Note: the PDK is modified. The flow below ran on IHP SG13G2 with a modified .lib file, in which the cells' delays, pin capacitances and power were randomly rescaled. The results are therefore not those of the original IHP SG13G2. The other PDK files (.lef, .gds, wire RC) are unchanged.

`config.mk`:
```
export PLATFORM = ihp-sg13g2
export DESIGN_NAME = rpn_issue_unit_flat
export DESIGN_NICKNAME = d
export VERILOG_FILES = /design/src/rtl/rpn_issue_unit_if.sv /design/src/rtl/rpn_issue_unit.sv /design/src/flat_wrapper.sv
export SDC_FILE = /design/constraint.sdc
export NUM_CORES = 1
export LEC_CHECK = 0
export ABC_AREA = 1
export ABC_CLOCK_PERIOD_IN_PS = 2200
export BUFFER_PORTS_ARGS = -buffer_cell sg13g2_buf_4
export CAP_MARGIN = 5
export CORE_AREA = 20 20 194 163
export CTS_CLUSTER_DIAMETER = 50
export DETAILED_ROUTE_END_ITERATION = 16
export DIE_AREA = 0 0 214 183
export GPL_TIMING_DRIVEN = 0
export LIB_FILES = /design/modified/sg13g2_stdcell_typ_1p20V_25C.lib
export MAX_ROUTING_LAYER = Metal4
export PLACE_DENSITY = 0.63
export SKIP_CTS_REPAIR_TIMING = 1
export SYNTH_ARGS = -nofsm -noshare
export SYNTH_HDL_FRONTEND = slang
export SYNTH_SLANG_ARGS = --single-unit
```
`constraint.sdc`:
```
create_clock -name clk -period 2.2 [get_ports clk]
set_clock_uncertainty 0.2 [all_clocks]
set_input_delay 0 -clock clk [delete_from_list [all_inputs] [get_ports clk]]
set_output_delay 0 -clock clk [all_outputs]
set_load 0.01 [all_outputs]
```
`src/rtl/rpn_issue_unit_if.sv`:
```
// rtl/rpn_issue_unit_if.sv - instruction, ALU, result and status signals of the RPN issue unit
interface rpn_issue_unit_if #(
  parameter int N  = 8,
  parameter int DW = 8
);
  logic          in_valid;
  logic          in_ready;
  logic [2:0]    in_opcode;
  logic [N-1:0]  in_data;
  logic [2:0]    alu_opcode;
  logic [N-1:0]  alu_input_data;
  logic [N-1:0]  alu_output_data;
  logic          alu_overflow;
  logic          res_valid;
  logic          res_ready;
  logic [N-1:0]  res_data;
  logic          res_overflow;
  logic [2:0]    res_opcode;
  logic [DW-1:0] depth;
  logic          err;
  logic [1:0]    err_code;
  logic          busy;

  // master: instruction source, ALU and result sink; slave: the issue unit
  modport master (
    output in_valid, in_opcode, in_data, alu_output_data, alu_overflow, res_ready,
    input  in_ready, alu_opcode, alu_input_data, res_valid, res_data, res_overflow,
           res_opcode, depth, err, err_code, busy
  );

  modport slave (
    input  in_valid, in_opcode, in_data, alu_output_data, alu_overflow, res_ready,
    output in_ready, alu_opcode, alu_input_data, res_valid, res_data, res_overflow,
           res_opcode, depth, err, err_code, busy
  );
endinterface

```
`src/rtl/rpn_issue_unit.sv`:
```
// rtl/rpn_issue_unit.sv - buffers RPN instructions, checks modelled stack depth, issues one-cycle ALU pulses
module rpn_issue_unit #(
  parameter int N          = 8,
  parameter int FIFO_DEPTH = 4,
  parameter int STACK_SIZE = 201,
  parameter int DW         = $clog2(STACK_SIZE + 1)
) (
  input logic           clk,
  input logic           rst,
  rpn_issue_unit_if.slave bus
);

  localparam int AW = $clog2(FIFO_DEPTH);
  localparam logic [2:0] OP_NOP  = 3'b000;
  localparam logic [2:0] OP_ADD  = 3'b100;
  localparam logic [2:0] OP_MUL  = 3'b101;
  localparam logic [2:0] OP_PUSH = 3'b110;
  localparam logic [2:0] OP_POP  = 3'b111;
  localparam logic [AW:0]   FIFO_FULL_CNT = (AW + 1)'(FIFO_DEPTH);
  localparam logic [DW-1:0] DEPTH_MAX     = DW'(STACK_SIZE);

  typedef enum logic [1:0] {S_IDLE, S_ISSUE, S_GAP} state_t;

  state_t        state_q, state_d;
  logic [2:0]    fifo_op_q   [FIFO_DEPTH];
  logic [N-1:0]  fifo_data_q [FIFO_DEPTH];
  logic [AW-1:0] wr_ptr_q, rd_ptr_q;
  logic [AW:0]   count_q;
  logic          fifo_full, fifo_empty, wr_en, rd_en;
  logic [2:0]    head_op;
  logic [N-1:0]  head_data;

  logic [2:0]    alu_op_q, alu_op_d;
  logic [N-1:0]  alu_data_q, alu_data_d;
  logic          res_valid_q, res_valid_d;
  logic [N-1:0]  res_data_q, res_data_d;
  logic          res_ovf_q, res_ovf_d;
  logic [2:0]    res_op_q, res_op_d;
  logic [DW-1:0] depth_q, depth_d;
  logic          err_q, err_d;
  logic [1:0]    err_code_q, err_code_d;
  logic          new_err;
  logic [1:0]    new_err_code;

  assign fifo_full  = (count_q == FIFO_FULL_CNT);
  assign fifo_empty = (count_q == '0);
  assign wr_en      = bus.in_valid && !fifo_full;
  assign head_op    = fifo_op_q[rd_ptr_q];
  assign head_data  = fifo_data_q[rd_ptr_q];

  always_ff @(posedge clk) begin
    if (wr_en) begin
      fifo_op_q[wr_ptr_q]   <= bus.in_opcode;
      fifo_data_q[wr_ptr_q] <= bus.in_data;
    end
  end

  always_comb begin
    state_d      = state_q;
    rd_en        = 1'b0;
    alu_op_d     = alu_op_q;
    alu_data_d   = alu_data_q;
    res_valid_d  = res_valid_q;
    res_data_d   = res_data_q;
    res_ovf_d    = res_ovf_q;
    res_op_d     = res_op_q;
    depth_d      = depth_q;
    err_d        = err_q;
    err_code_d   = err_code_q;
    new_err      = 1'b0;
    new_err_code = 2'b00;

    if (res_valid_q && bus.res_ready) res_valid_d = 1'b0;

    case (state_q)
      S_IDLE: begin
        if (!fifo_empty) begin
          if (!head_op[2]) begin
            rd_en        = 1'b1;
            new_err      = 1'b1;
            new_err_code = 2'b11;
          end else if (((head_op == OP_ADD || head_op == OP_MUL) && depth_q < DW'(2)) ||
                       (head_op == OP_POP && depth_q == '0)) begin
            rd_en        = 1'b1;
            new_err      = 1'b1;
            new_err_code = 2'b01;
          end else if (head_op == OP_PUSH && depth_q == DEPTH_MAX) begin
            rd_en        = 1'b1;
            new_err      = 1'b1;
            new_err_code = 2'b10;
          end else if (head_op != OP_PUSH && res_valid_q && !bus.res_ready) begin
            // result slot still owned by the consumer: hold the head until it drains
            rd_en = 1'b0;
          end else begin
            rd_en      = 1'b1;
            alu_op_d   = head_op;
            alu_data_d = (head_op == OP_PUSH) ? head_data : '0;
            state_d    = S_ISSUE;
          end
        end
      end
      S_ISSUE: begin
        if (alu_op_q != OP_PUSH) begin
          res_valid_d = 1'b1;
          res_data_d  = bus.alu_output_data;
          res_ovf_d   = (alu_op_q == OP_POP) ? 1'b0 : bus.alu_overflow;
          res_op_d    = alu_op_q;
        end
        if (alu_op_q == OP_PUSH)     depth_d = depth_q + DW'(1);
        else if (alu_op_q == OP_POP) depth_d = depth_q - DW'(1);
        alu_op_d   = OP_NOP;
        alu_data_d = '0;
        state_d    = S_GAP;
      end
      S_GAP: begin
        alu_op_d   = OP_NOP;
        alu_data_d = '0;
        state_d    = S_IDLE;
      end
      default: state_d = S_IDLE;
    endcase

    if (new_err && !err_q) begin
      err_d      = 1'b1;
      err_code_d = new_err_code;
    end
  end

  always_ff @(posedge clk) begin
    if (rst) begin
      state_q     <= S_IDLE;
      wr_ptr_q    <= '0;
      rd_ptr_q    <= '0;
      count_q     <= '0;
      alu_op_q    <= OP_NOP;
      alu_data_q  <= '0;
      res_valid_q <= 1'b0;
      res_data_q  <= '0;
      res_ovf_q   <= 1'b0;
      res_op_q    <= OP_NOP;
      depth_q     <= '0;
      err_q       <= 1'b0;
      err_code_q  <= 2'b00;
    end else begin
      state_q     <= state_d;
      alu_op_q    <= alu_op_d;
      alu_data_q  <= alu_data_d;
      res_valid_q <= res_valid_d;
      res_data_q  <= res_data_d;
      res_ovf_q   <= res_ovf_d;
      res_op_q    <= res_op_d;
      depth_q     <= depth_d;
      err_q       <= err_d;
      err_code_q  <= err_code_d;
      if (wr_en) wr_ptr_q <= wr_ptr_q + AW'(1);
      if (rd_en) rd_ptr_q <= rd_ptr_q + AW'(1);
      case ({wr_en, rd_en})
        2'b10:   count_q <= count_q + (AW + 1)'(1);
        2'b01:   count_q <= count_q - (AW + 1)'(1);
        default: count_q <= count_q;
      endcase
    end
  end

  assign bus.in_ready       = !fifo_full;
  assign bus.alu_opcode     = alu_op_q;
  assign bus.alu_input_data = alu_data_q;
  assign bus.res_valid      = res_valid_q;
  assign bus.res_data       = res_data_q;
  assign bus.res_overflow   = res_ovf_q;
  assign bus.res_opcode     = res_op_q;
  assign bus.depth          = depth_q;
  assign bus.err            = err_q;
  assign bus.err_code       = err_code_q;
  assign bus.busy           = !fifo_empty || (state_q != S_IDLE);

endmodule
```
`src/flat_wrapper.sv`:
```
// flat-port wrapper written by rule: the top's interface ports become plain ports
module rpn_issue_unit_flat 
#(
  parameter int N          = 8,
  parameter int FIFO_DEPTH = 4,
  parameter int STACK_SIZE = 201,
  parameter int DW         = $clog2(STACK_SIZE + 1)
)
  (clk, rst, bus_in_valid, bus_in_opcode, bus_in_data, bus_alu_output_data, bus_alu_overflow, bus_res_ready, bus_in_ready, bus_alu_opcode, bus_alu_input_data, bus_res_valid, bus_res_data, bus_res_overflow, bus_res_opcode, bus_depth, bus_err, bus_err_code, bus_busy);
  rpn_issue_unit_if #(.N(N), .DW(DW)) bus_i ();
  input logic clk;
  input logic rst;
  input wire logic [$bits(bus_i.in_valid)-1:0] bus_in_valid;
  input wire logic [$bits(bus_i.in_opcode)-1:0] bus_in_opcode;
  input wire logic [$bits(bus_i.in_data)-1:0] bus_in_data;
  input wire logic [$bits(bus_i.alu_output_data)-1:0] bus_alu_output_data;
  input wire logic [$bits(bus_i.alu_overflow)-1:0] bus_alu_overflow;
  input wire logic [$bits(bus_i.res_ready)-1:0] bus_res_ready;
  output wire logic [$bits(bus_i.in_ready)-1:0] bus_in_ready;
  output wire logic [$bits(bus_i.alu_opcode)-1:0] bus_alu_opcode;
  output wire logic [$bits(bus_i.alu_input_data)-1:0] bus_alu_input_data;
  output wire logic [$bits(bus_i.res_valid)-1:0] bus_res_valid;
  output wire logic [$bits(bus_i.res_data)-1:0] bus_res_data;
  output wire logic [$bits(bus_i.res_overflow)-1:0] bus_res_overflow;
  output wire logic [$bits(bus_i.res_opcode)-1:0] bus_res_opcode;
  output wire logic [$bits(bus_i.depth)-1:0] bus_depth;
  output wire logic [$bits(bus_i.err)-1:0] bus_err;
  output wire logic [$bits(bus_i.err_code)-1:0] bus_err_code;
  output wire logic [$bits(bus_i.busy)-1:0] bus_busy;
  assign bus_i.in_valid = bus_in_valid;
  assign bus_i.in_opcode = bus_in_opcode;
  assign bus_i.in_data = bus_in_data;
  assign bus_i.alu_output_data = bus_alu_output_data;
  assign bus_i.alu_overflow = bus_alu_overflow;
  assign bus_i.res_ready = bus_res_ready;
  assign bus_in_ready = bus_i.in_ready;
  assign bus_alu_opcode = bus_i.alu_opcode;
  assign bus_alu_input_data = bus_i.alu_input_data;
  assign bus_res_valid = bus_i.res_valid;
  assign bus_res_data = bus_i.res_data;
  assign bus_res_overflow = bus_i.res_overflow;
  assign bus_res_opcode = bus_i.res_opcode;
  assign bus_depth = bus_i.depth;
  assign bus_err = bus_i.err;
  assign bus_err_code = bus_i.err_code;
  assign bus_busy = bus_i.busy;
  rpn_issue_unit #(.N(N), .FIFO_DEPTH(FIFO_DEPTH), .STACK_SIZE(STACK_SIZE), .DW(DW)) u_core (.clk(clk), .rst(rst), .bus(bus_i));
endmodule
```
`ihp-sg13g2_excerpts/config.mk`:
```
# Some lines of ihp-sg13g2/config.mk
# A value set with ?= is a default, which the design's own settings replace.
export DONT_USE_CELLS += \
sg13g2_lgcp_1 \
sg13g2_sighold \
sg13g2_slgcp_1 \
sg13g2_dfrbp_2
export MIN_ROUTING_LAYER    ?= Metal2
export MAX_ROUTING_LAYER    ?= Metal5
```
`ihp-sg13g2_excerpts/tech.lef`:
```
# Some lines of ihp-sg13g2/lef/sg13g2_tech.lef
LAYER Metal1
  TYPE ROUTING ;
  DIRECTION HORIZONTAL ;
  PITCH 0.42 ;
  WIDTH 0.16 ;
END Metal1
LAYER Metal2
  TYPE ROUTING ;
  DIRECTION VERTICAL ;
  PITCH 0.48 ;
  WIDTH 0.20 ;
END Metal2
LAYER Metal3
  TYPE ROUTING ;
  DIRECTION HORIZONTAL ;
  PITCH 0.42 ;
  WIDTH 0.20 ;
END Metal3
LAYER Metal4
  TYPE ROUTING ;
  DIRECTION VERTICAL ;
  PITCH 0.48 ;
  WIDTH 0.20 ;
END Metal4
LAYER Metal5
  TYPE ROUTING ;
  DIRECTION HORIZONTAL ;
  PITCH 0.42 ;
  WIDTH 0.20 ;
END Metal5
# Some lines of ihp-sg13g2/lef/sg13g2_stdcell.lef
SITE CoreSite
  CLASS CORE ;
  SIZE 0.48 BY 3.78 ;
END CoreSite
```
`ihp-sg13g2_excerpts/setRC.tcl`:
```
# Some lines of ihp-sg13g2/setRC.tcl
# kohm/um and pF/um, for estimates until the routed wires are extracted.
set_layer_rc -layer Metal2 -resistance 2.53519E-03 -capacitance 1.69121E-04
set_layer_rc -layer Metal3 -resistance 1.54329E-03 -capacitance 1.82832E-04
set_layer_rc -layer Metal4 -resistance 6.31424E-04 -capacitance 1.66454E-04
set_layer_rc -layer Metal5 -resistance 6.84051E-04 -capacitance 8.57431E-05
set_wire_rc -signal -resistance 2.07259E-03 -capacitance 1.73072E-04
set_wire_rc -clock -resistance 2.48603E-03 -capacitance 1.44812E-04
```
`ihp-sg13g2_excerpts/modified/cells.lib`:
```
/* modified .lib (not the original values) */
/* An excerpt, not the whole library; the values are the modified ones that the flow read. Cells:
   for some kinds of gate, the type with the most total area after synthesis (run 1). Some cells of
   the worst setup path after synthesis (run 1) are included. Delay tables are given for some arcs
   of that path, cut to the rows and columns near its slews and loads. Further tables are examples,
   with their first few index points only. Other cells, attributes and tables are omitted. */
/* /design/modified/sg13g2_stdcell_typ_1p20V_25C.lib (modified) */
library (sg13g2_stdcell_typ_1p20V_25C) {
  delay_model : table_lookup;
  capacitive_load_unit (1,pf);
  leakage_power_unit : "1pW";
  time_unit : "1ns";
  voltage_unit : "1V";
  input_threshold_pct_fall : 50;
  input_threshold_pct_rise : 50;
  nom_voltage : 1.2;
  output_threshold_pct_fall : 50;
  output_threshold_pct_rise : 50;
  slew_lower_threshold_pct_fall : 20;
  slew_lower_threshold_pct_rise : 20;
  slew_upper_threshold_pct_fall : 80;
  slew_upper_threshold_pct_rise : 80;
  power_lut_template (POWER_7x7ds1) {
    variable_1 : input_transition_time;
    variable_2 : total_output_net_capacitance;
  }
  lu_table_template (TIMING_DELAY_7x7ds1) {
    variable_1 : input_net_transition;
    variable_2 : total_output_net_capacitance;
  }
  power_lut_template (passive_POWER_7x1ds1) {
    variable_1 : input_transition_time;
  }
  cell (sg13g2_a21oi_1) {
    area : 9.072;
    cell_leakage_power : 105.319;
    pin (Y) {
      direction : "output";
      function : "!((A1*A2)+B1)";
      timing () {
        related_pin : "A1";
        timing_sense : negative_unate;
        timing_type : combinational;
        cell_rise (TIMING_DELAY_7x7ds1) {
          index_1 ("0.0186, 0.0966");
          index_2 ("0.001, 0.0234");
          values ( \
            "0.0548849, 0.209083", \
            "0.0849979, 0.24706" \
          );
        }
      }
    }
    pin (A1) {
      direction : "input";
      capacitance : 0.00280295;
    }
    pin (A2) {
      direction : "input";
      capacitance : 0.00283603;
    }
    pin (B1) {
      direction : "input";
      capacitance : 0.00267681;
    }
  }
  cell (sg13g2_and2_1) {
    area : 9.072;
    cell_leakage_power : 180.269;
    pin (X) {
      direction : "output";
      function : "(A*B)";
      timing () {
        related_pin : "A";
        timing_sense : positive_unate;
        timing_type : combinational;
        cell_rise (TIMING_DELAY_7x7ds1) {
          index_1 ("0.0186, 0.0966, 0.174");
          index_2 ("0.001, 0.0234, 0.039");
          values ( \
            "0.0596677, 0.121574, 0.160907", \
            "0.0886385, 0.151421, 0.190685", \
            "0.10765, 0.171176, 0.210643" \
          );
        }
      }
    }
    pin (A) {
      direction : "input";
      capacitance : 0.00261884;
    }
    pin (B) {
      direction : "input";
      capacitance : 0.0026122;
    }
  }
  cell (sg13g2_buf_16) {
    area : 45.36;
    pin (X) {
      direction : "output";
      function : "A";
      timing () {
        related_pin : "A";
        timing_sense : positive_unate;
        timing_type : combinational;
        cell_rise (TIMING_DELAY_7x7ds1) {
          index_1 ("0.0186, 0.0966");
          index_2 ("0.001, 0.3744");
          values ( \
            "0.0727605, 0.168925", \
            "0.121693, 0.219409" \
          );
        }
      }
    }
    pin (A) {
      direction : "input";
      capacitance : 0.0150039;
    }
  }
  cell (sg13g2_buf_8) {
    area : 23.5872;
    cell_leakage_power : 685.763;
    pin (X) {
      direction : "output";
      function : "A";
    }
    pin (A) {
      direction : "input";
      capacitance : 0.00753789;
    }
  }
  cell (sg13g2_dfrbpq_1) {
    area : 48.9888;
    cell_leakage_power : 413.518;
    pin (Q) {
      direction : "output";
      function : "IQ";
      timing () {
        related_pin : "CLK";
        timing_sense : non_unate;
        timing_type : rising_edge;
        cell_rise (TIMING_DELAY_7x7ds1) {
          index_1 ("0.0186, 0.0966");
          index_2 ("0.001, 0.0234");
          values ( \
            "0.190701, 0.270298", \
            "0.236537, 0.316836" \
          );
        }
      }
    }
    pin (CLK) {
      direction : "input";
      capacitance : 0.00218805;
      internal_power () {
        rise_power (passive_POWER_7x1ds1) {
          index_1 ("0.0186, 0.0966, 0.174");
          values ( \
            "0.00972118, 0.00938124, 0.00940447" \
          );
        }
      }
    }
    pin (D) {
      direction : "input";
      capacitance : 0.0011215;
    }
    pin (RESET_B) {
      direction : "input";
      capacitance : 0.00401846;
    }
    ff (IQ,IQN) {
      clear : "RESET_B'";
      clocked_on : "CLK";
      next_state : "D";
    }
  }
  cell (sg13g2_inv_1) {
    area : 5.4432;
    cell_leakage_power : 54.8128;
    pin (Y) {
      direction : "output";
      function : "!(A)";
      timing () {
        related_pin : "A";
        timing_sense : negative_unate;
        timing_type : combinational;
        cell_rise (TIMING_DELAY_7x7ds1) {
          index_1 ("0.0186, 0.0966");
          index_2 ("0.001, 0.0234, 0.039");
          values ( \
            "0.0296132, 0.122252, 0.184517", \
            "0.0573601, 0.183426, 0.248172" \
          );
        }
      }
    }
    pin (A) {
      direction : "input";
      capacitance : 0.00329757;
    }
  }
  cell (sg13g2_nand2_1) {
    area : 7.2576;
    cell_leakage_power : 58.4968;
    pin (Y) {
      direction : "output";
      function : "!(A*B)";
      internal_power () {
        related_pin : "B";
        rise_power (POWER_7x7ds1) {
          index_1 ("0.0186, 0.0966, 0.174");
          index_2 ("0.001, 0.0234, 0.039");
          values ( \
            "0.00184142, 0.0019807, 0.0019574", \
            "0.00169741, 0.0018522, 0.0018571", \
            "0.00180724, 0.00179398, 0.00182901" \
          );
        }
      }
    }
    pin (A) {
      direction : "input";
      capacitance : 0.00222217;
    }
    pin (B) {
      direction : "input";
      capacitance : 0.00229315;
    }
  }
  cell (sg13g2_nand2_2) {
    area : 10.8864;
    pin (Y) {
      direction : "output";
      function : "!(A*B)";
      timing () {
        related_pin : "A";
        timing_sense : negative_unate;
        timing_type : combinational;
        cell_rise (TIMING_DELAY_7x7ds1) {
          index_1 ("0.0186, 0.0966");
          index_2 ("0.001, 0.0468");
          values ( \
            "0.0206492, 0.08756", \
            "0.0393616, 0.130646" \
          );
        }
      }
    }
    pin (A) {
      direction : "input";
      capacitance : 0.00430555;
    }
    pin (B) {
      direction : "input";
      capacitance : 0.00439911;
    }
  }
  cell (sg13g2_nor2_1) {
    area : 7.2576;
    cell_leakage_power : 58.8757;
    pin (Y) {
      direction : "output";
      function : "!(A+B)";
    }
    pin (A) {
      direction : "input";
      capacitance : 0.00270621;
    }
    pin (B) {
      direction : "input";
      capacitance : 0.00259796;
    }
  }
  cell (sg13g2_nor2b_2) {
    area : 12.7008;
    pin (Y) {
      direction : "output";
      function : "!(A+!B_N)";
      timing () {
        related_pin : "B_N";
        timing_sense : positive_unate;
        timing_type : combinational;
        cell_rise (TIMING_DELAY_7x7ds1) {
          index_1 ("0.0186, 0.0966");
          index_2 ("0.001, 0.0468");
          values ( \
            "0.0871986, 0.23752", \
            "0.129408, 0.279861" \
          );
        }
      }
    }
    pin (A) {
      direction : "input";
      capacitance : 0.00504777;
    }
    pin (B_N) {
      direction : "input";
      capacitance : 0.00238562;
    }
  }
  cell (sg13g2_o21ai_1) {
    area : 9.072;
    cell_leakage_power : 134.238;
    pin (Y) {
      direction : "output";
      function : "!((A1+A2)*B1)";
      timing () {
        related_pin : "A1";
        timing_sense : negative_unate;
        timing_type : combinational;
        cell_rise (TIMING_DELAY_7x7ds1) {
          index_1 ("0.0186, 0.0966, 0.174");
          index_2 ("0.001, 0.0234");
          values ( \
            "0.0728572, 0.243753", \
            "0.10393, 0.279075", \
            "0.124134, 0.309304" \
          );
        }
      }
      internal_power () {
        related_pin : "B1";
        rise_power (POWER_7x7ds1) {
          index_1 ("0.0186, 0.0966, 0.174");
          index_2 ("0.001, 0.0234");
          values ( \
            "0.00110473, 0.00143974", \
            "0.00100468, 0.00128577", \
            "0.00110141, 0.00119141" \
          );
        }
      }
    }
    pin (A1) {
      direction : "input";
      capacitance : 0.00394471;
    }
    pin (A2) {
      direction : "input";
      capacitance : 0.0039085;
    }
    pin (B1) {
      direction : "input";
      capacitance : 0.00375527;
    }
  }
  cell (sg13g2_tiehi) {
    area : 7.2576;
    cell_leakage_power : 73.7439;
    pin (L_HI) {
      direction : "output";
      function : "1";
    }
  }
  cell (sg13g2_xnor2_1) {
    area : 14.5152;
    cell_leakage_power : 251.249;
    pin (Y) {
      direction : "output";
      function : "!(A^B)";
      timing () {
        related_pin : "A";
        timing_sense : non_unate;
        timing_type : combinational;
        cell_rise (TIMING_DELAY_7x7ds1) {
          index_1 ("0.0186, 0.0966, 0.174");
          index_2 ("0.001, 0.0234, 0.039");
          values ( \
            "0.0761545, 0.260981, 0.386886", \
            "0.114713, 0.306016, 0.432431", \
            "0.138666, 0.344914, 0.47242" \
          );
        }
      }
    }
    pin (A) {
      direction : "input";
      capacitance : 0.00657749;
    }
    pin (B) {
      direction : "input";
      capacitance : 0.00595332;
    }
  }
}
```
Results with the modified .lib:
The excerpt's cells in the synthesized netlist (run 1)
{"cell_type": "dfrbpq_1", "n": 90, "total_area_um2": 4409.0}
{"cell_type": "nand2_1", "n": 95, "total_area_um2": 689.5}
{"cell_type": "o21ai_1", "n": 71, "total_area_um2": 644.1}
{"cell_type": "a21oi_1", "n": 40, "total_area_um2": 362.9}
{"cell_type": "inv_1", "n": 57, "total_area_um2": 310.3}
{"cell_type": "nor2_1", "n": 33, "total_area_um2": 239.5}
{"cell_type": "nand2_2", "n": 16, "total_area_um2": 174.2}
{"cell_type": "buf_8", "n": 7, "total_area_um2": 165.1}
{"cell_type": "buf_16", "n": 2, "total_area_um2": 90.7}
{"cell_type": "xnor2_1", "n": 5, "total_area_um2": 72.6}
{"cell_type": "nor2b_2", "n": 2, "total_area_um2": 25.4}
{"cell_type": "and2_1", "n": 2, "total_area_um2": 18.1}
{"cell_type": "tiehi", "n": 1, "total_area_um2": 7.3}
{"cell_type": "types not in the excerpt (18)", "n": 121, "total_area_um2": 1166.6}
{"cell_type": "total", "n": 542, "total_area_um2": 8375.2}

Worst setup path after synthesis (run 1), arc by arc
OpenSTA, ideal clock, no wires.
{"block": "synth_launch", "path_type": "register to register", "launch_clk_at_ns": 0.0000}
{"cell_type": "dfrbpq_1", "pins": "CLK -> Q", "edge_in_out": "rise -> rise", "in_slew_ns": 0.0000, "output_load_pF": 0.0153, "arc_delay_ns": 0.2303, "t_out_ns": 0.2303}
{"cell_type": "buf_16", "pins": "A -> X", "edge_in_out": "rise -> rise", "in_slew_ns": 0.0877, "output_load_pF": 0.0431, "arc_delay_ns": 0.1271, "t_out_ns": 0.3574}
{"cell_type": "inv_8", "pins": "A -> Y", "edge_in_out": "rise -> fall", "in_slew_ns": 0.0360, "output_load_pF": 0.0191, "arc_delay_ns": 0.0367, "t_out_ns": 0.3941}
{"cell_type": "buf_16", "pins": "A -> X", "edge_in_out": "fall -> fall", "in_slew_ns": 0.0240, "output_load_pF": 0.0283, "arc_delay_ns": 0.0917, "t_out_ns": 0.4858}
{"cell_type": "nand2_2", "pins": "A -> Y", "edge_in_out": "fall -> rise", "in_slew_ns": 0.0279, "output_load_pF": 0.0022, "arc_delay_ns": 0.0248, "t_out_ns": 0.5106}
{"cell_type": "nand3_1", "pins": "A -> Y", "edge_in_out": "rise -> fall", "in_slew_ns": 0.0218, "output_load_pF": 0.0042, "arc_delay_ns": 0.0653, "t_out_ns": 0.5759}
{"cell_type": "nand2_2", "pins": "B -> Y", "edge_in_out": "fall -> rise", "in_slew_ns": 0.0679, "output_load_pF": 0.0079, "arc_delay_ns": 0.0522, "t_out_ns": 0.6280}
{"cell_type": "nand2_2", "pins": "B -> Y", "edge_in_out": "rise -> fall", "in_slew_ns": 0.0391, "output_load_pF": 0.0108, "arc_delay_ns": 0.0626, "t_out_ns": 0.6906}
{"cell_type": "nand3_1", "pins": "C -> Y", "edge_in_out": "fall -> rise", "in_slew_ns": 0.0491, "output_load_pF": 0.0047, "arc_delay_ns": 0.0553, "t_out_ns": 0.7459}
{"cell_type": "nor2b_2", "pins": "B_N -> Y", "edge_in_out": "rise -> rise", "in_slew_ns": 0.0449, "output_load_pF": 0.0040, "arc_delay_ns": 0.1113, "t_out_ns": 0.8572}
{"cell_type": "nand3_1", "pins": "A -> Y", "edge_in_out": "rise -> fall", "in_slew_ns": 0.0422, "output_load_pF": 0.0042, "arc_delay_ns": 0.0725, "t_out_ns": 0.9297}
{"cell_type": "nand2_2", "pins": "A -> Y", "edge_in_out": "fall -> rise", "in_slew_ns": 0.0640, "output_load_pF": 0.0153, "arc_delay_ns": 0.0569, "t_out_ns": 0.9866}
{"cell_type": "buf_8", "pins": "A -> X", "edge_in_out": "rise -> rise", "in_slew_ns": 0.0504, "output_load_pF": 0.0262, "arc_delay_ns": 0.1055, "t_out_ns": 1.0921}
{"cell_type": "nand3_1", "pins": "A -> Y", "edge_in_out": "rise -> fall", "in_slew_ns": 0.0363, "output_load_pF": 0.0054, "arc_delay_ns": 0.0780, "t_out_ns": 1.1702}
{"cell_type": "inv_1", "pins": "A -> Y", "edge_in_out": "fall -> rise", "in_slew_ns": 0.0755, "output_load_pF": 0.0011, "arc_delay_ns": 0.0504, "t_out_ns": 1.2206}
{"block": "synth_path_end", "t_arrival_ns": 1.2206, "t_required_ns": 1.8524, "path_slack_ns": 0.6318}

Results with the modified .lib:
==> results of run 1 <==
## routing by layer
| metal | up-vias | global-route usage [%] | routed length [um] |
|---|---|---|---|
| Metal1 | 2191 | - | - |
| Metal5 | - | - | 0 |
| Metal2 | 1872 | 14.4 | 8980 |
| Metal3 | 79 | 10.1 | 7680 |
| Metal4 | 0 | 0.113 | 619 |
## area by class of cell
cell class                      instances  area, um2
Clock buffer                           23        804
Tie cell                               90        653
Inverter                               63        368
Timing Repair Buffer                  116       1540
Multi-Input combinational cell        359       3180
Fill cell                            1467      12900
Buffer                                 29        417
Sequential cell                        90       4410
## through the flow
| step | hold slack, ps | instances | setup TNS, ps | cell area (um2) | total power (uW) |
|---|---|---|---|---|---|
| 5_1_grt | 141 | 770 | 0 | 11400 | 6690 |
| 4_1_cts | -377 | 737 | -926 | 10900 | 6210 |
| 2_1_floorplan | -74.1 | 631 | 0 | 9020 | 3990 |
| 3_5_place_dp | 27.0 | 714 | -642 | 10100 | 4660 |
| 6_report | 139 | 770 | 0 | 11400 | 6320 |
| 3_3_place_gp | 18.9 | 690 | 0 | 9880 | 4550 |
## final timing paths
path / to / slack, ps / depth (start not counted)
max: u_core.fifo_op_q[1][2] / 150 / 8
min: u_core.bus.res_data[7] / 140 / 4
max reg2reg: u_core.fifo_op_q[1][2] / 150 / 8
min reg2reg: u_core.fifo_data_q[0][2] / 140 / 2
## Yosys cell counts (all sizes together)
| cell | count | area share, % |
|---|---|---|
| nor2 | 37 | 3.4 |
| and2 | 2 | 0.22 |
| nor2b | 4 | 0.52 |
| nor3 | 7 | 0.84 |
| a21o | 8 | 1.2 |
| and3 | 1 | 0.15 |
| xnor2 | 5 | 0.87 |
| nand2b | 22 | 2.4 |
| a21oi | 42 | 4.7 |
| nand2 | 111 | 10 |
| a22oi | 1 | 0.13 |
| nand3 | 39 | 4.2 |
| dfrbpq | 90 | 53 |
| o21ai | 71 | 7.7 |
| a221oi | 1 | 0.17 |
| inv | 63 | 4.4 |
| tiehi | 1 | 0.087 |
| nand4 | 8 | 1.0 |
| buf | 29 | 5.0 |
## power groups by stage
stage          registers, uW  clock network, uW  logic [uW]
3_3_place_gp            2870                  0        1670
3_5_place_dp            2890                  0        1770
4_1_cts                 2870               1560        1780
2_1_floorplan           2860                  0        1130
6_report                2860               1530        1920
5_1_grt                 2910               1630        2160
## tightest hold or removal path, stage by stage
cell and delay (ps):
dlygate4sd3_1 470, buf_4 100, inv_1 40, a21oi_1 60
## sequential cells by signal, indices dropped and copies added (netlist names), named ones only
register,cells
u_core.bus.res_opcode,3
u_core.bus.res_data,8
u_core.bus.depth,8
u_core.bus.err_code,2
u_core.bus.res_valid,1
u_core.count_q,3
u_core.fifo_data_q,32
u_core.rd_ptr_q,2
u_core.bus.alu_input_data,8
u_core.fifo_op_q,12
u_core.state_q,2
u_core.bus.res_overflow,1
u_core.bus.err,1
u_core.wr_ptr_q,2
u_core.bus.alu_opcode,3
## logic make-up (layout without fill, tap and decap cells)
| logic type | Yosys count | count (layout) | synth area share, % |
|---|---|---|---|
| xor+xnor | 5 | 5 | 0.867 |
| compound gates | 123 | 123 | 13.9 |
| simple gates | 231 | 231 | 23.1 |
| buf+inv | 92 | 231 | 9.38 |
| flops | 90 | 90 | 52.6 |
| other cells | 1 | 90 | 0.0867 |
## placed cells by master (no fill, tap or decap), types with 16 or more instances in the layout
master	Yosys	final
buf_1	11	38
nand3_1	39	39
nand2_1	95	95
dlygate4sd3_1	0	25
o21ai_1	71	71
buf_4	0	60
nor2_1	33	32
inv_1	57	57
tiehi	1	90
a21oi_1	40	39
dfrbpq_1	90	89
nand2_2	16	16
nand2b_1	21	21
buf_16	2	18
buf_2	9	17
==> results.txt, run 1 <==
WP data arrival - 2070 ps
Hold Startpoint - bus_alu_output_data[7]
Status - finished with violations
Pin count of the biggest net entering global routing - 17
Post-Place Setup Slack - -104 ps
Initial antenna violation count - 0
Synthesis-to-layout area growth - 35.8%
Post-route ant nets - 0
RSZ-0062 raised after global routing - no
Core Area - 24,300 um2
CTS HTree Levels - 4
Max transition margin - 85.6%
Vias/cell - 5.38
Post-synthesis cell count - 542
Source of the critical timing path - u_core.count_q[0]
Final Util - 46.8%
Number of global-route vias before repair - 4,174
Worst r2r src - u_core.count_q[0]
Die Ht - 183 um
Max FO, Critical Path - 5
Die Width - 214 um
Pins Over Slew Limit - 0
Max rail drop VDD - 14.8 mV
Avg Cell Area, Syn - 15.5 um2
Final worst path period need - 2050 ps
Switching component of the power - 1650 uW
Static leakage - 1.06 uW
Gate power share - 30.4%
Top delay family on crit path - buffers and inverters
Most used cell along the critical path - nand2_1
Via count - 4,142
Final nets - 790
Count of unique library cells instantiated by Yosys - 31
Crit path launch type - flip-flop
Slowest cell on the critical path - dlygate4sd3_1
PwrDens - 555 nW/um2
First-pass GRT wire length - 27.1 mm
Final hold viol count - 0
Tapcells - 0
Worst-Margin Slew - 361 ps
N_diodes - 0
Pint - 4660 uW
Global placer's final weighted congestion - 0.612
Number of synthesized register bits - 90
Worst-path clk slew - 40 ps
Critical path capture point type - flip-flop
Sw Ratio - 26.2%
CTS tree - built
Worst path bufs/invs - 2
Die Area - 39,200 um2
Period utilization - 93.1%
Fmax - 488 MHz
Num rows - 37
GRT Util Overall - 8.36%
# DRC - 0
I/O pins - 61
CP Cell Sequence - nor2_1 -> nand2_1 -> nand2_1 -> nor2_1 -> nand2_1 -> buf_2 -> o21ai_1 -> dlygate4sd3_1
Routed WL - 17.3 mm
Total iterations of the first detailed-routing run - 4
Pins over their fanout limit - 1
Sequential group share of total power - 45.4%
Worst min path class - in -> reg
Clock buffer depth - 2
Max incr delay on CP - 510 ps
Worst-skew pair later-pin latency - 370 ps
Layout cell share with drive strength beyond 1 - 18.2%
Clk sink count - 90
Initial drt markers - 114
Yosys warns - 1
Setup CP Type - reg -> reg
Syn Std Cell Area - 8380 um2
Port Buf Inserts - 59
Global route overflow - 0
Initial Utilization - 34.5%
Detailed placer's ending HPWL - 13.3 mm
Power share of the clock group - 24.3%
Crit path required time - 2230 ps
Final WS setup - 152 ps
Max Cap Viol - 0
Final setup viols - 0
CTS Buf Count - 17
Failing checks - fanout limit
Avg WL per Cell - 22.4 um
Sequential element share of the synthesized area - 52.6%
CTS root buf - buf_8
No activity file was read; power rests on OpenSTA's default activity.
==> inputs of run 2 (changes only) <==
Settings changed: ABC_CLOCK_PERIOD_IN_PS 2200 to 2600.
Clock period 2.2 ns to 2.6 ns, I/O delays scaled along.
Results with the modified .lib:
==> run 2 against run 1 <==
  * The flow still finishes with violations (fanout limit)
  * Utilization down 0.46 points
  * Sequential share of layout area up 0.37 points
  * Register-to-register slack better by 120 ps
  * Critical path depth up 10
  * Die area unchanged
  * Final area down 0.99%
  * Highest routed layer unchanged
==> results.txt, run 2 (synthesized netlist as in run 1, its figures left out) <==
Status - finished with violations
Failing checks - fanout limit
Via count - 4,083 (-1.4%)
Commonest cells after routing, fill and taps aside - nand2_1 (95), dfrbpq_1 (90), tiehi (90)
Post-DP Area - 10,100 um2 (unchanged)
Period utilization - 89.6% (-3.4 points)
Die Area - 39,200 um2 (unchanged)
Synthesis-to-layout area growth - 34.5%
Cell area after layout - 11,300 um2 (-0.99%)
CTS HTree Levels - 4 (unchanged)
Max FO, Critical Path - 8 (+3)
Final setup viols - 0 (unchanged)
Top reg by flops - u_core.fifo_data_q
Port Buf Inserts - 59 (unchanged)
Initial antenna violation count - 0 (unchanged)
Most used cell along the critical path - nand2_2
Routed WL - 17.1 mm (-0.90%)
Slowest cell on the critical path - dfrbpq_1
Tapcells - 0 (unchanged)
Initial Utilization - 34.5% (unchanged)
Metal4 wire length - 649 um (+4.8%)
Initial drt markers - 93 (-18%)
First-pass GRT wire length - 27.1 mm (unchanged)
Setup TNS - 0 ps (unchanged)
N_diodes - 0 (unchanged)
Crit path launch type - flip-flop
Pins over their fanout limit - 1 (unchanged)
Commonest non-fill, non-tap cell in the layout - nand2_1
Worst hold slack - 137 ps (-1.74 ps)
CP Cell Sequence - buf_16 -> inv_8 -> buf_16 -> buf_1 -> nand2_1 -> nand3_1 -> nand2_2 -> nand2_2 -> inv_2 -> nand2_1 -> nand2_2 -> nor2b_2 -> nand3_1 -> nand2_2 -> buf_8 -> buf_1 -> a21oi_1 -> nor2_1
Final hold viol count - 0 (unchanged)
Number of global-route vias before repair - 4,174 (unchanged)
Final Util - 46.3% (-0.46 points)
GRT Util Overall - 8.36% (unchanged)
Max rail drop VDD - 11.1 mV (-25%)
Num rows - 37 (unchanged)
Power share of the clock group - 24.7% (+0.4 points)
Final cell count without fillers - 762 (-1.0%)
Die Width - 214 um (unchanged)
Max incr delay on CP - 240 ps (-270 ps)
Vias/cell - 5.36 (-0.39%)
Pin count of the biggest net entering global routing - 17 (unchanged)
WP data arrival - 2350 ps (+280 ps)
Post-route ant nets - 0 (unchanged)
Clock buffer depth - 2 (unchanged)
Crit path required time - 2620 ps (+390 ps)
Clk sink count - 90 (unchanged)
Die Ht - 183 um (unchanged)
Worst-Margin Slew - 346 ps (-14.6 ps)
Total iterations of the first detailed-routing run - 4 (unchanged)
Fillcell total - 1,471 (+0.27%)
Max reg flops - 32 (unchanged)
Pins Over Slew Limit - 0 (unchanged)
Worst hold stages - 2 (-2)
Fmax - 429 MHz (-12%)
Global placer's final weighted congestion - 0.612 (unchanged)
Switching component of the power - 1370 uW (-17%)
CTS root buf - buf_8
Gate power share - 29.0% (-1.4 points)
Core Area - 24,300 um2 (unchanged)
Pint - 3870 uW (-17%)
Critical path capture point type - flip-flop
Largest registers - u_core.fifo_data_q (32), u_core.fifo_op_q (12)
Static leakage - 1.07 uW (+0.70%)
Sequential group share of total power - 46.2% (+0.8 points)
Worst-path clk slew - 40 ps (about the same)
I/O pins - 61 (unchanged)
Max transition margin - 86.2% (+0.58 points)
Dpl cells - 714 (unchanged)
Final worst path period need - 2330 ps (+283 ps)
Worst-skew pair later-pin latency - 370 ps (about the same)
# DRC - 0 (unchanged)
Layout cell share with drive strength beyond 1 - 17.3% (-0.86 points)
Max Cap Viol - 0 (unchanged)
Sequential Area - 4410 um2 (about the same)
Cells on worst reg2reg path - 18 (+10)
Avg WL per Cell - 22.5 um (+0.14%)
Global route overflow - 0 (unchanged)
RSZ-0062 raised after global routing - no
Setup CP Type - reg -> reg
Multi-input logic area - 3170 um2 (-0.29%)
Final nets - 782 (-1.0%)
Worst min path class - reg -> reg
Routed Metal2 length - 8.83 mm (-1.7%)
CTS tree - built
CTS Buf Count - 17 (unchanged)
Sw Ratio - 26.1% (about the same)
Detailed placer's ending HPWL - 13.3 mm (unchanged)
PwrDens - 465 nW/um2 (-16%)
Metal3 wire len - 7.65 mm (-0.42%)
run 2: cell types whose count changed in the layout (fill, tap and decap cells not counted), sizes merged:
cell,previous run,this run
buf,143,135
run 2: power by group through the flow:
stage / Sequential [uW] / Clock [uW] / Combinational, uW
after floorplan: 2420 / 0 / 954
after global placement: 2430 / 0 / 1420
after global routing: 2460 / 1380 / 1720
after detailed placement: 2440 / 0 / 1500
after CTS: 2430 / 1320 / 1510
final: 2420 / 1300 / 1520
run 2: layer usage:
layer | track usage, % | share of wire [%]
Metal5 | - | 0
Metal4 | 0.113 | 3.8
Metal3 | 10.1 | 45
Metal2 | 14.4 | 52
run 2: through the flow:
stage	setup WS, ps	power [uW]
2_1_floorplan	1030	3380
3_3_place_gp	698	3850
3_5_place_dp	296	3940
4_1_cts	273	5250
5_1_grt	72.5	5560
6_report	269	5240
run 2: path summary, 6_finish.rpt:
| check | start | slack, ps | to |
|---|---|---|---|
| setup reg to reg | flip-flop | 270 | u_core.bus.alu_input_data[4] |
| setup / recovery | flip-flop | 270 | u_core.bus.alu_input_data[4] |
| hold reg to reg | u_core.fifo_data_q[1][1] | 140 | u_core.fifo_data_q[1][1] |
| hold / removal | u_core.fifo_data_q[1][1] | 140 | u_core.fifo_data_q[1][1] |
run 2: final cells by class:
| class | instances | area share, % |
|---|---|---|
| repair buffers | 108 | 12.8 |
| plain buffers | 29 | 3.70 |
| flip-flops and latches | 90 | 39.1 |
| multi-input cells | 359 | 28.2 |
| clock buffers | 23 | 7.14 |
| inverters | 63 | 3.27 |
| tie cells | 90 | 5.80 |
run 2: worst max-delay path: cells and delay by family, from the launching register on:
family,cells,cell delay (ps)
buf+inv,7,820
simple gates,10,790
compound gates,1,130
flops,1,240
==> inputs of run 3 (changes only) <==
Settings changed: CORE_AREA 20 20 194 163 to 20 20 159 135, DIE_AREA 0 0 214 183 to 0 0 179 155, PLACE_DENSITY 0.63 to 0.87.
Results with the modified .lib:
==> run 3 against run 2 <==
  * The run still ends with fanout limit unresolved
  * Maximum frequency fell by 3.1%
  * Count of clock-buffer cells in the layout did not move
  * Sequential share of layout area did not move
  * Via count grew 7.5%
  * Global-route usage grew 3.9 points
==> results.txt, run 3 (synthesized netlist as in run 1, its figures left out) <==
Status - finished with violations
Failing checks - fanout limit
CP Cell Sequence - buf_16 -> inv_8 -> buf_16 -> buf_1 -> nand2_1 -> nand3_1 -> nand2_2 -> nand2_2 -> inv_2 -> nand2_1 -> nand2_2 -> nor2b_2 -> nand3_1 -> nand2_2 -> buf_8 -> buf_1 -> nand2_2 -> nand3_1 -> nand2_1
Clock buffer depth - 2 (unchanged)
Number of global-route vias before repair - 4,176 (+0.048%)
Pins Over Slew Limit - 0 (unchanged)
# DRC - 0 (unchanged)
Fmax - 416 MHz (-3.1%)
WP data arrival - 2420 ps (+70 ps)
Synthesis-to-layout area growth - 34.5% (unchanged)
I/O pins - 61 (unchanged)
Worst min path class - reg -> reg
Vias/cell - 5.76 (+7.5%)
Die Ht - 155 um (-15%)
Routed WL - 18.7 mm (+9.2%)
GR Util Metal3 - 12.8% (+2.8 points)
Num rows - 29 (-22%)
Max FO, Critical Path - 8 (unchanged)
Most used cell along the critical path - nand2_2
Detailed placer's ending HPWL - 13.5 mm (+1.6%)
Final worst path period need - 2410 ps (+75.2 ps)
Metal2 Use GR - 23.8% (+9.4 points)
Initial drt markers - 249 (+170%)
Max incr delay on CP - 240 ps (about the same)
RSZ-0062 raised after global routing - no
Metal3 wire len - 7.46 mm (-2.5%)
Static leakage - 0.380 uW (-65%)
Period utilization - 92.5% (+2.9 points)
Max Cap Viol - 0 (unchanged)
Grt peak-use layer - Metal2
Max transition margin - 84.5% (-1.7 points)
CTS HTree Levels - 4 (unchanged)
Core Area - 15,200 um2 (-37%)
GRT Util Overall - 12.3% (+3.9 points)
Final nets - 782 (unchanged)
Max rail drop VDD - 6.88 mV (-38%)
Critical path capture point type - flip-flop
Dpl cells - 714 (unchanged)
Post-DP Area - 10,100 um2 (unchanged)
Avg WL per Cell - 24.6 um (+9.2%)
Total iterations of the first detailed-routing run - 4 (unchanged)
Global placer's final weighted congestion - 0.609 (-0.39%)
Cell area after layout - 11,300 um2 (unchanged)
Layout cell share with drive strength beyond 1 - 17.3% (unchanged)
Routed Metal2 length - 10.1 mm (+14%)
Worst-path clk slew - 40 ps (about the same)
Die Area - 27,700 um2 (-29%)
Final hold viol count - 0 (unchanged)
Worst path bufs/invs - 7 (unchanged)
CTS tree - built
Setup CP Type - reg -> reg
Largest registers - u_core.fifo_data_q (32), u_core.fifo_op_q (12)
Final setup viols - 0 (unchanged)
Setup TNS - 0 ps (unchanged)
Commonest cells after routing, fill and taps aside - nand2_1 (95), dfrbpq_1 (90), tiehi (90)
Total power - 5320 uW (+1.6%)
CTS Buf Count - 17 (unchanged)
CTS root buf - buf_8
Via count - 4,391 (+7.5%)
Top delay family on crit path - simple AND/OR/NAND/NOR gates
N_diodes - 0 (unchanged)
Worst-skew pair later-pin latency - 370 ps (about the same)
Top reg by flops - u_core.fifo_data_q
Worst-Margin Slew - 388 ps (+41.5 ps)
Post-route ant nets - 0 (unchanged)
Tapcells - 0 (unchanged)
PwrDens - 473 nW/um2 (+1.6%)
Port Buf Inserts - 59 (unchanged)
Metal4 GRT Util - 0% (-0.11 points)
Pins over their fanout limit - 1 (unchanged)
Initial antenna violation count - 0 (unchanged)
Die Width - 179 um (-16%)
Crit path required time - 2620 ps (about the same)
Metal4 wire length - 1.18 mm (+82%)
Crit path launch type - flip-flop
Max reg flops - 32 (unchanged)
Initial Utilization - 55.1% (+21 points)
Slowest cell on the critical path - dfrbpq_1
Clk sink count - 90 (unchanged)
First-pass GRT wire length - 28.0 mm (+3.4%)
Commonest non-fill, non-tap cell in the layout - nand2_1
Pin count of the biggest net entering global routing - 17 (unchanged)
Worst hold slack - 144 ps (+6.15 ps)
Final cell count without fillers - 762 (unchanged)
Global route overflow - 0 (unchanged)
run 3: cell counts in the layout (fill, tap and decap cells not counted):
Identical to the previous run, type by type.
run 3: layout make-up:
type | count | area (um2)
plain buffers | 29 | 417
clock buffers | 23 | 804
fillers | 631 | 3940
inverters | 63 | 368
multi-input cells | 359 | 3170
flip-flops and latches | 90 | 4410
tie cells | 90 | 653
repair buffers | 108 | 1440
run 3: stage by stage:
stage | worst slack (ps) | utilization [%]
after global placement | 784 | 65.0
after floorplan | 1030 | -
after detailed placement | 294 | 66.1
final | 194 | 74.1
after global routing | 62.8 | 74.1
after CTS | 268 | 71.4
run 3: path summary, 6_finish.rpt:
| check | end | cells after the start | slack (ps) | from |
|---|---|---|---|---|
| min reg2reg | u_core.fifo_op_q[3][0] | 2 | 140 | u_core.fifo_op_q[3][0] |
| max reg2reg | u_core.bus.alu_opcode[1] | 19 | 190 | flip-flop |
| min | u_core.fifo_op_q[3][0] | 2 | 140 | u_core.fifo_op_q[3][0] |
| max | u_core.bus.alu_opcode[1] | 19 | 190 | flip-flop |
run 3: routing by layer:
metal   part of all wire, %  up-vias
Metal3                   40      203
Metal4                  6.3        0
Metal2                   54     2022
Metal5                    0        -
Metal1                    -     2166
run 3: worst reg2reg max path: stages (launching register included):
cell	delay, ps
dfrbpq_1	240
buf_16	120
inv_8	40
buf_16	80
buf_1	230
nand2_1	90
nand3_1	60
nand2_2	80
nand2_2	70
inv_2	60
nand2_1	40
nand2_2	60
nor2b_2	60
nand3_1	130
nand2_2	90
buf_8	120
buf_1	220
nand2_2	110
nand3_1	70
nand2_1	80
run 3: report_power, final:
part	switching (uW)	total [uW]	internal [uW]
clock	386	1300	911
sequential	180	2440	2260
combinational	890	1590	700
total	1460	5320	3870
